`src/rtl/verifier_check_eval_c012.sv`:
```
// Sumcheck verifier round consumer: checks f(0)+f(1) against the previous
// claim and evaluates f(tau) by Horner's rule, sharing one modular adder and
// one serial modular multiplier under a small sequencing FSM.

`ifndef F_NBITS
`define F_NBITS 32
`endif
`ifndef F_PRIME
`define F_PRIME 32'hFFFF_FFFB
`endif

// Single-cycle modular adder: result and ready_pulse appear the cycle after en.
module field_adder (
    input  logic                clk,
    input  logic                rstb,
    input  logic                en,
    input  logic [`F_NBITS-1:0] a,
    input  logic [`F_NBITS-1:0] b,
    output logic                ready_pulse,
    output logic [`F_NBITS-1:0] sum
);
    localparam int W = `F_NBITS;
    localparam logic [W-1:0] P = `F_PRIME;

    logic [W:0]   raw;
    logic [W-1:0] reduced;

    // One conditional subtraction suffices because both operands are below p.
    always_comb begin
        raw     = {1'b0, a} + {1'b0, b};
        reduced = (raw >= {1'b0, P}) ? (raw[W-1:0] - P) : raw[W-1:0];
    end

    // Capture the sum on a launch and flag completion one cycle later.
    always_ff @(posedge clk or negedge rstb) begin
        if (!rstb) begin
            ready_pulse <= 1'b0;
            sum         <= '0;
        end else begin
            ready_pulse <= en;
            if (en) begin
                sum <= reduced;
            end
        end
    end
endmodule

// Serial double-and-add modular multiplier, one bit of b per cycle, MSB first.
module field_multiplier (
    input  logic                clk,
    input  logic                rstb,
    input  logic                en,
    input  logic [`F_NBITS-1:0] a,
    input  logic [`F_NBITS-1:0] b,
    output logic                ready,
    output logic                ready_pulse,
    output logic [`F_NBITS-1:0] prod
);
    localparam int W  = `F_NBITS;
    localparam int CW = $clog2(W + 1);
    localparam logic [W-1:0] P = `F_PRIME;

    logic [CW-1:0] cnt;
    logic [W-1:0]  a_r;
    logic [W-1:0]  b_r;
    logic [W:0]    dbl;
    logic [W-1:0]  dbl_red;
    logic [W-1:0]  addend;
    logic [W:0]    acc_sum;
    logic [W-1:0]  step;

    // One iteration: acc = 2*acc + bit*a, each partial result kept below p.
    always_comb begin
        dbl     = {prod, 1'b0};
        dbl_red = (dbl >= {1'b0, P}) ? (dbl[W-1:0] - P) : dbl[W-1:0];
        addend  = b_r[W-1] ? a_r : '0;
        acc_sum = {1'b0, dbl_red} + {1'b0, addend};
        step    = (acc_sum >= {1'b0, P}) ? (acc_sum[W-1:0] - P) : acc_sum[W-1:0];
    end

    // Launch clears the accumulator; ready stays low until all bits are consumed.
    always_ff @(posedge clk or negedge rstb) begin
        if (!rstb) begin
            cnt         <= '0;
            a_r         <= '0;
            b_r         <= '0;
            prod        <= '0;
            ready       <= 1'b1;
            ready_pulse <= 1'b0;
        end else begin
            ready_pulse <= 1'b0;
            if (en) begin
                a_r   <= a;
                b_r   <= b;
                prod  <= '0;
                cnt   <= CW'(W);
                ready <= 1'b0;
            end else if (!ready) begin
                prod <= step;
                b_r  <= b_r << 1;
                cnt  <= cnt - 1'b1;
                if (cnt == CW'(1)) begin
                    ready       <= 1'b1;
                    ready_pulse <= 1'b1;
                end
            end
        end
    end
endmodule

module verifier_check_eval_c012 (
    input  logic                clk,
    input  logic                rstb,
    input  logic                en,
    input  logic [`F_NBITS-1:0] c [3],
    input  logic [`F_NBITS-1:0] prev,
    input  logic [`F_NBITS-1:0] tau,
    output logic                ready,
    output logic                ready_pulse,
    output logic                ok,
    output logic [`F_NBITS-1:0] eval
);
    localparam int W = `F_NBITS;

    typedef enum logic [3:0] {
        IDLE, A0, A1, A2, CMP, A3, M1, A4, DONE
    } state_t;

    state_t       state, next_state;
    logic         issued, next_issued;
    logic         en_dly, ready_dly, start;

    logic         add_en, add_rp;
    logic [W-1:0] add_a, add_b, add_sum;
    logic         mul_en, mul_ready, mul_rp;
    logic [W-1:0] mul_a, mul_b, m;

    logic [W-1:0] c0_r, c1_r, c2_r, prev_r, tau_r;
    logic [W-1:0] t, h;
    logic         sum_ok;

    field_adder u_add (
        .clk         (clk),
        .rstb        (rstb),
        .en          (add_en),
        .a           (add_a),
        .b           (add_b),
        .ready_pulse (add_rp),
        .sum         (add_sum)
    );

    field_multiplier u_mul (
        .clk         (clk),
        .rstb        (rstb),
        .en          (mul_en),
        .a           (mul_a),
        .b           (mul_b),
        .ready       (mul_ready),
        .ready_pulse (mul_rp),
        .prod        (m)
    );

    // State register plus the "unit op already launched" flag for the current state.
    always_ff @(posedge clk or negedge rstb) begin
        if (!rstb) begin
            state  <= IDLE;
            issued <= 1'b0;
        end else begin
            state  <= next_state;
            issued <= next_issued;
        end
    end

    // Sequencing: each op state launches its unit once, then waits for its pulse.
    always_comb begin
        next_state  = state;
        next_issued = issued;
        start       = 1'b0;
        add_en      = 1'b0;
        add_a       = '0;
        add_b       = '0;
        mul_en      = 1'b0;
        mul_a       = '0;
        mul_b       = '0;
        ready       = 1'b0;
        case (state)
            IDLE: begin
                ready = 1'b1;
                if (en && !en_dly) begin
                    start       = 1'b1;
                    next_state  = A0;
                    next_issued = 1'b0;
                end
            end
            A0: begin
                add_a = c0_r;
                add_b = c1_r;
                mul_a = c2_r;
                mul_b = tau_r;
                if (!issued) begin
                    add_en      = 1'b1;
                    mul_en      = 1'b1;
                    next_issued = 1'b1;
                end else if (add_rp) begin
                    next_state  = A1;
                    next_issued = 1'b0;
                end
            end
            A1: begin
                add_a = t;
                add_b = c2_r;
                if (!issued) begin
                    add_en      = 1'b1;
                    next_issued = 1'b1;
                end else if (add_rp) begin
                    next_state  = A2;
                    next_issued = 1'b0;
                end
            end
            A2: begin
                add_a = t;
                add_b = c0_r;
                if (!issued) begin
                    add_en      = 1'b1;
                    next_issued = 1'b1;
                end else if (add_rp) begin
                    next_state  = CMP;
                    next_issued = 1'b0;
                end
            end
            CMP: begin
                next_state = A3;
            end
            A3: begin
                add_a = m;
                add_b = c1_r;
                if (!issued) begin
                    if (mul_ready) begin
                        add_en      = 1'b1;
                        next_issued = 1'b1;
                    end
                end else if (add_rp) begin
                    next_state  = M1;
                    next_issued = 1'b0;
                end
            end
            M1: begin
                mul_a = h;
                mul_b = tau_r;
                if (!issued) begin
                    mul_en      = 1'b1;
                    next_issued = 1'b1;
                end else if (mul_rp) begin
                    next_state  = A4;
                    next_issued = 1'b0;
                end
            end
            A4: begin
                add_a = h;
                add_b = c0_r;
                if (!issued) begin
                    add_en      = 1'b1;
                    next_issued = 1'b1;
                end else if (add_rp) begin
                    next_state  = DONE;
                    next_issued = 1'b0;
                end
            end
            DONE: begin
                ready      = 1'b1;
                next_state = IDLE;
            end
            default: begin
                next_state  = IDLE;
                next_issued = 1'b0;
            end
        endcase
        ready_pulse = ready & ~ready_dly;
    end

    // Operand latches, temporaries and results; ok/eval change only on entry to DONE.
    always_ff @(posedge clk or negedge rstb) begin
        if (!rstb) begin
            en_dly    <= 1'b1;
            ready_dly <= 1'b1;
            c0_r      <= '0;
            c1_r      <= '0;
            c2_r      <= '0;
            prev_r    <= '0;
            tau_r     <= '0;
            t         <= '0;
            h         <= '0;
            sum_ok    <= 1'b0;
            ok        <= 1'b0;
            eval      <= '0;
        end else begin
            en_dly    <= en;
            ready_dly <= ready;
            if (start) begin
                c0_r   <= c[0];
                c1_r   <= c[1];
                c2_r   <= c[2];
                prev_r <= prev;
                tau_r  <= tau;
            end
            if ((state == A0 || state == A1 || state == A2) && issued && add_rp) begin
                t <= add_sum;
            end
            if (state == CMP) begin
                sum_ok <= (t == prev_r);
            end
            if (state == A3 && issued && add_rp) begin
                h <= add_sum;
            end
            if (state == M1 && issued && mul_rp) begin
                h <= m;
            end
            if (state == A4 && issued && add_rp) begin
                eval <= add_sum;
                ok   <= sum_ok;
            end
        end
    end
endmodule
```
`config.mk`:
```
export PLATFORM = ihp-sg13g2
export DESIGN_NAME = verifier_check_eval_c012
export DESIGN_NICKNAME = d
export VERILOG_FILES = /design/src/rtl/verifier_check_eval_c012.sv
export SDC_FILE = /design/constraint.sdc
export NUM_CORES = 1
export LEC_CHECK = 0
export ABC_AREA = 1
export BUFFER_PORTS_ARGS = -buffer_cell sg13g2_buf_2
export CORE_UTILIZATION = 60
export DETAILED_ROUTE_END_ITERATION = 10
export MAX_ROUTING_LAYER = Metal4
export PLACE_DENSITY = 0.79
export SETUP_SLACK_MARGIN = 0.2
export SYNTH_ARGS = -nofsm -noshare
export SYNTH_HDL_FRONTEND = slang
export SYNTH_SLANG_ARGS = --single-unit
```
`constraint.sdc`:
```
create_clock -name clk -period 5.3 [get_ports clk]
set_input_delay 1.325 -clock clk [delete_from_list [all_inputs] [get_ports clk]]
set_output_delay 1.325 -clock clk [all_outputs]
set_load 0.02 [all_outputs]
```
==> key figures, run 1 <==
Layout
  • Most frequent cells in the layout: 490 x nand2_1, 401 x dfrbpq_1, 236 x inv_1, 234 x o21ai_1, 224 x buf_1
  • # fillers: 3,190
  • Diodes inserted: 0
  • P&R area growth vs syn: 11.1%
  • Leading cell type in the layout, fill and taps excluded: nand2_1
  • # nets final: 3,165
  • Layout cell share with drive strength beyond 1: 13.4%

Worst setup path
  • Startpoint Class: register
  • WP buf/inv: 2
  • Crit-path max cell delay: 0.24 ns
  • Worst Reg-to-Reg Cells: 40
  • Worst reg2reg path startpoint: u_mul.prod[23]
  • Critical path depth: 40
  • Critical R2R Capture: u_mul.prod[30]
  • Worst reg-to-reg setup slack: 0.63 ns
  • Worst-path maximum fanout: 7
  • CP Capture Type: register
  • Delay-heaviest family, CP: simple AND/OR/NAND/NOR gates
  • Required @ worst endpoint: 5.53 ns
  • Slowest cell on the critical path: dfrbpq_1
  • Critical path class: reg -> reg
  • Worst EP arrival: 4.90 ns

Clocking
  • Clock buffer depth: 3
  • Skew-Pair Late Insertion Delay: 0.35 ns
  • Num CTS Buffers: 60
  • Clock-pin slew on the worst setup and hold paths: 0.03 ns
  • CTS tree: done
  • H-tree depth: 3
  • CTS root buf: buf_8
  • Clk sinks: 402

Logic synthesis
  • Area contributors post-synth: dfrbpq_1 48%, nand2_1 8.7%, mux2_1 6.4%, o21ai_1 5.2%, nor2_1 3.4%
  • Post-synth top area share: 47.9%
  • Flops & latches, synth: 402
  • Synth cell types: 39
  • Synth area leader: dfrbpq_1
  • Sequential area share after synthesis: 47.9%
  • Yosys warns: 1
  • Gate Count Post-Synth: 2,670
  • Synth Net Count: 2,833
  • Syn avg cell area: 15.4 um2
  • Mapped Area: 0.0412 mm2

Detailed routing
  • Routed wire length: 91,200 um
  • Metal4 wire len: 6900 um
  • Via density: 6.65
  • Wire per inst: 30.4 um
  • DR DRC count: 0
  • Metal2 wire length: 45,500 um
  • Antenna-violating nets left: 0
  • Routed Metal3 length: 38,900 um
  • Iter 0 DRT Violations: 1,605
  • First-pass iteration count of the detailed router: 5
  • Vias: 20,003

GRT
  • First-pass GRT wire length: 140,000 um
  • Antenna violations before repair: 0
  • Vias in the first global route: 19,970
  • Largest net degree at the start of global routing: 9
  • GRT overflow: 0
  • Overall routing resource usage: 18.3%

Floorplanning
  • Die ar.: 0.0881 mm2
  • Die width: 297 um
  • Die Ht: 297 um
  • Initial Util: 61.2%
  • Row cnt: 68
  • Ports: 198
  • Core area: 0.0672 mm2
  • Tap cells: 0

Placed design
  • HPWL Detailed: 73,500 um
  • Gpl congestion: 0.707
  • Port-buffer cells: 197

Timing
  • Tcrit/Tclk final: 88.2%
  • Skew final: 0.0126 ns
  • Max_slew headroom: 81.2%
  • Worst Tran Pin Value: 0.472 ns
  • Final Hold Fails: 0
  • Final Max Tran Viols: 0
  • Final min period: 4.67 ns
  • RSZ-0062 raised after global routing: false
  • F_max: 0.214 GHz
  • Max-fanout violation count: 0
  • Final setup TNS: 0 ns
  • # setup viols final: 0

Hold path
  • WHS Path Cells: 2
  • Hold path start: u_mul.a_r[4]
  • HP Class: reg -> reg
  • Hold endpoint: u_mul.a_r[4]

Power and ir drop
  • Tot Pwr: 13,300 uW
  • Static leakage: 1.65 uW
  • Power Density: 290 mW/mm2
  • VDD IR max: 0.0132 V

Flow run
  • Max-cap violations: 0

Outcome
  • Run status: finished, final reports clean
## synthesized netlist by cell type, drive strengths merged
cell type / count
nand2: 543
dfrbpq: 402
inv: 254
o21ai: 234
nor2: 220
buf: 157
mux2: 146
a21oi: 126
nand3: 118
a22oi: 102
xnor2: 71
nor2b: 53
nand2b: 52
nor3: 39
xor2: 39
nand4: 33
a221oi: 30
and2: 18
nor4: 8
nand3b: 7
or2: 6
a21o: 5
and3: 5
dlygate4sd2: 2
## layout make-up
| cell class | instances | area (um2) | area share, % |
|---|---|---|---|
| clock buffer | 66 | 2800 | 6.12 |
| inverter | 254 | 1440 | 3.14 |
| multi-input combinational | 1855 | 18300 | 40.0 |
| sequential | 402 | 19700 | 43.1 |
| timing repair buffer | 429 | 3490 | 7.62 |
## how the worst max path moves through the flow
stage	startpoint	endpoint	slack, ns
2_1_floorplan	u_mul.prod[2]	u_mul.prod[31]	1.64
3_3_place_gp	state[2]	u_add.sum[9]	0.66
3_5_place_dp	state[2]	u_add.sum[9]	0.53
4_1_cts	state[2]	u_add.sum[9]	0.50
5_1_grt	state[2]	u_add.sum[29]	0.26
6_report	u_mul.prod[23]	u_mul.prod[30]	0.63
## cell families (layout without fill, tap and decap cells)
kind of cell | count (synthesis) | in the layout | share of synthesized area [%]
simple gates | 1102 | 1102 | 22.2
compound gates | 497 | 497 | 11.9
buf+inv | 413 | 749 | 7.72
xor+xnor | 110 | 110 | 3.88
flops | 402 | 402 | 47.9
mux | 146 | 146 | 6.44
## flip-flops by register name, indices dropped and copies added, names as in the netlist, 4 cells and up
signal and count:
u_add.sum 32, c0_r 32, c2_r 32, state 4, u_mul.b_r 32, tau_r 32
eval 32, c1_r 32, h 32, prev_r 32, u_mul.a_r 32, t 32
u_mul.cnt 6, u_mul.prod 32
## report_power, final
group	total, uW	internal [uW]	switching (uW)
clock	2570	1670	896
sequential	6610	5880	731
combinational	4090	1600	2490
## worst min-delay path, stage by stage, from the launching register on
cell,delay (ns)
dfrbpq_1,0.18
nand2_1,0.04
o21ai_1,0.04
## metrics by stage
stage	worst slack [ns]	hold WS, ns	utilization (%)	area (um2)	std cells
6_report	0.627	0.289	68.0	45700	3006
3_3_place_gp	0.665	0.281	63.7	42800	2933
4_1_cts	0.499	0.292	67.9	45600	2999
2_1_floorplan	1.64	0.267	-	41200	2670
3_5_place_dp	0.529	0.283	63.7	42800	2933
5_1_grt	0.255	0.301	68.0	45700	3006
## metal layers
metal / GRT usage (%) / vias to the layer above / part of all wire [%]
Metal3: 20.3 / 875 / 43
Metal1: - / 9819 / -
Metal5: - / - / 0
Metal2: 33.4 / 9309 / 50
Metal4: 0.860 / 0 / 7.6
## what timing repair did
action / 4_1_cts / 5_1_grt
hold buffers: 0 / 0
setup buffers: 0 / 7
setup endpoints to repair: 0 / 23
resized for setup: 0 / 12
No activity file was read; power rests on OpenSTA's default activity.
==> inputs of run 2 (changes only) <==
- CAP_MARGIN: unset -> 20
- SYNTH_HIERARCHICAL: unset -> 1
==> run 2 against run 1 <==
  * Non-clock buffer count rose by 5
  * Global-route usage rose by 0.46 points
  * Count of clock-buffer cells in the layout did not move
  * Die area rose by 1.7%
  * Clock power barely moved
  * Routed wire length rose by 4.7%
  * Worst setup slack got worse by 0.053 ns
  * Utilization fell by 0.21 points
  * Largest power group unchanged
  * Highest routed layer unchanged
==> key figures, run 2 <==
Floorplanning
  • Row cnt: 69 (+1.5%)
  • Core area: 0.0689 mm2 (+2.4%)
  • Ports: 198 (unchanged)
  • Die Ht: 299 um (+0.82%)
  • Die width: 299 um (+0.82%)
  • Tap cells: 0 (unchanged)
  • Initial Util: 60.9% (-0.32 points)
  • Die ar.: 0.0896 mm2 (+1.7%)

Worst setup path
  • WP buf/inv: 5 (+3)
  • Top cell by count, worst path: nand2_1
  • Worst EP arrival: 4.95 ns (+0.05 ns)
  • Crit-path max cell delay: 0.24 ns (about the same)
  • Worst Reg-to-Reg Cells: 50 (+25%)
  • Critical path class: reg -> reg
  • Critical R2R Capture: u_add/sum[19]
  • Worst reg2reg path startpoint: state[3]
  • Setup crit start: state[3]
  • Worst reg-to-reg setup slack: 0.57 ns (-0.05 ns)
  • CP Capture Type: register
  • Critical path depth: 50 (+25%)
  • Required @ worst endpoint: 5.52 ns (about the same)
  • Worst Setup EP: u_add/sum[19]
  • Startpoint Class: register
  • Worst-path maximum fanout: 8 (+1)
  • Delay-heaviest family, CP: simple AND/OR/NAND/NOR gates
  • Slowest cell on the critical path: dfrbpq_1

Layout
  • P&R area growth vs syn: 11.3%
  • # nets final: 3,320 (+4.9%)
  • Layout cell share with drive strength beyond 1: 13.2% (-0.21 points)
  • Leading cell type in the layout, fill and taps excluded: nand2_1
  • Most frequent cells in the layout: 594 x nand2_1, 402 x dfrbpq_1, 283 x o21ai_1, 269 x inv_1, 234 x buf_1
  • Diodes inserted: 0 (unchanged)

Clocking
  • Clock-pin slew on the worst setup and hold paths: 0.03 ns (about the same)
  • Clock buffer depth: 3 (unchanged)
  • Num CTS Buffers: 60 (unchanged)
  • CTS root buf: buf_8
  • Post-CTS Setup Inserts: 0 (unchanged)
  • Clk sinks: 402 (unchanged)
  • Skew-Pair Late Insertion Delay: 0.35 ns (about the same)
  • H-tree depth: 3 (unchanged)
  • CTS tree: done
  • Hold_buf cts: 0 (unchanged)

Detailed routing
  • DR DRC count: 0 (unchanged)
  • Vias: 20,977 (+4.9%)
  • Routed wire length: 95,500 um (+4.7%)
  • First-pass iteration count of the detailed router: 5 (unchanged)
  • Antenna-violating nets left: 0 (unchanged)
  • Wire per inst: 30.2 um (-0.44%)
  • Iter 0 DRT Violations: 1,609 (+0.25%)
  • Via density: 6.64 (-0.27%)

Logic synthesis
  • Most common cell in the netlist: nand2_1
  • Post-synth top area share: 47.0% (-0.88 points)
  • Syn avg cell area: 15.0 um2 (-2.5%)
  • Synth area leader: dfrbpq_1
  • Yosys warns: 5 (+4)
  • Commonest register cell after synthesis: dfrbpq_1
  • Area contributors post-synth: dfrbpq_1 47%, nand2_1 10%, o21ai_1 6.1%, mux2_1 6.1%, nor2_1 3.5%
  • Synth cell types: 37 (-5.1%)
  • Flops & latches, synth: 402 (unchanged)
  • Most common library cells after synthesis: 594 x nand2_1, 402 x dfrbpq_1, 283 x o21ai_1, 269 x inv_1, 202 x nor2_1
  • Synth Net Count: 2,954 (+4.3%)
  • Gate Count Post-Synth: 2,791 (+4.5%)
  • Mapped Area: 0.0419 mm2 (+1.9%)
  • Sequential area share after synthesis: 47.0% (-0.88 points)

Timing
  • F_max: 0.212 GHz (-1.1%)
  • Skew final: 0.0107 ns (-0.00194 ns)
  • Tcrit/Tclk final: 89.2% (+1.0 points)
  • Final Hold Fails: 0 (unchanged)
  • # setup viols final: 0 (unchanged)
  • Max_slew headroom: 78.5% (-2.7 points)
  • Max-fanout violation count: 0 (unchanged)
  • Final min period: 4.73 ns (+0.0532 ns)
  • Worst Tran Pin Value: 0.539 ns (+0.0676 ns)
  • Hold slack: 0.288 ns (-0.00151 ns)
  • RSZ-0062 raised after global routing: false
  • Final Max Tran Viols: 0 (unchanged)
  • Final setup TNS: 0 ns (unchanged)

Placed design
  • Gpl congestion: 0.712 (+0.69%)
  • Port-buffer cells: 197 (unchanged)
  • HPWL Detailed: 77,000 um (+4.7%)

Outcome
  • Run status: finished, final reports clean

GRT
  • First-pass GRT wire length: 143,000 um (+2.2%)
  • Antenna violations before repair: 0 (unchanged)
  • Vias in the first global route: 20,375 (+2.0%)
  • GRT overflow: 0 (unchanged)
  • Largest net degree at the start of global routing: 9 (unchanged)
  • Overall routing resource usage: 18.8% (+0.46 points)

Hold path
  • HP Class: reg -> reg
  • Hold path start: eval[11]

Power and ir drop
  • Static leakage: 1.69 uW (+2.9%)
  • Power Density: 298 mW/mm2 (+2.6%)
  • VDD IR max: 0.0183 V (+39%)

Flow run
  • Max-cap violations: 0 (unchanged)
[run 2: cell count changes in the layout (fill, tap and decap cells not counted), moves of 14 or more]
cell	change
nand3_1	-15
nor2b_1	+14
nand2_1	+104
o21ai_1	+49
or2_1	+19
a21oi_1	-22
inv_1	+33
nand2_2	+28
nand2b_1	-21
a22oi_1	+16
a221oi_1	-29
[run 2: where the power goes]
part | total [uW] | internal [uW] | switching [uW]
Sequential | 6670 | 5940 | 730
Clock | 2570 | 1670 | 894
Combinational | 4670 | 1770 | 2900
[run 2: cell families after synthesis]
group / Yosys count / synth area share [%]
AND/OR/NAND/NOR: 1203 / 23.6
AO/OA/AOI/OAI: 506 / 11.5
buffers and inverters: 416 / 7.56
flip-flops: 402 / 47.0
multiplexers: 140 / 6.06
XOR/XNOR: 124 / 4.29
[run 2: how the worst min path moves through the flow]
stage | to | cells after the start
global placement | eval[20] | 2
CTS | eval[7] | 2
global route | eval[11] | 2
finish | eval[11] | 2
detailed placement | eval[11] | 2
floorplan | u_mul/b_r[0] | 2
[run 2: timing repair]
action,in CTS,in global routing
endpoints found under the hold margin,0,0
setup endpoints to repair,0,11
resized for setup,0,3
[run 2: layer usage]
metal | part of all wire, % | vias up | global-route usage (%) | wire, um
Metal5 | 0 | - | - | 0
Metal1 | - | 10186 | - | -
Metal2 | 47 | 9667 | 32.9 | 45300
Metal4 | 10 | 0 | 2.53 | 9590
Metal3 | 43 | 1124 | 20.5 | 40700
[run 2: layout make-up]
| class | count | area [um2] |
|---|---|---|
| Fill cell | 3246 | 22200 |
| Clock buffer | 66 | 2800 |
| Sequential cell | 402 | 19700 |
| Multi-Input combinational cell | 1973 | 19100 |
| Timing Repair Buffer | 434 | 3510 |
| Inverter | 286 | 1600 |
[run 2: worst min-delay path, cell delays in order, from the launching register on]
cell and delay [ns]:
dfrbpq_1 0.17, nand2_1 0.04, o21ai_1 0.04
[run 2: through the flow]
| step | instances | setup WS (ns) | utilization (%) | total power, uW | cell area (um2) |
|---|---|---|---|---|---|
| after CTS | 3161 | 0.605 | 67.8 | 13800 | 46700 |
| final | 3161 | 0.574 | 67.8 | 13900 | 46700 |
| after detailed placement | 3095 | 0.647 | 63.7 | 11200 | 43900 |
| after floorplan | 2791 | 1.64 | - | 9800 | 41900 |
| after global placement | 3095 | 0.933 | 63.7 | 11100 | 43900 |
| after global routing | 3161 | 0.199 | 67.8 | 14600 | 46700 |
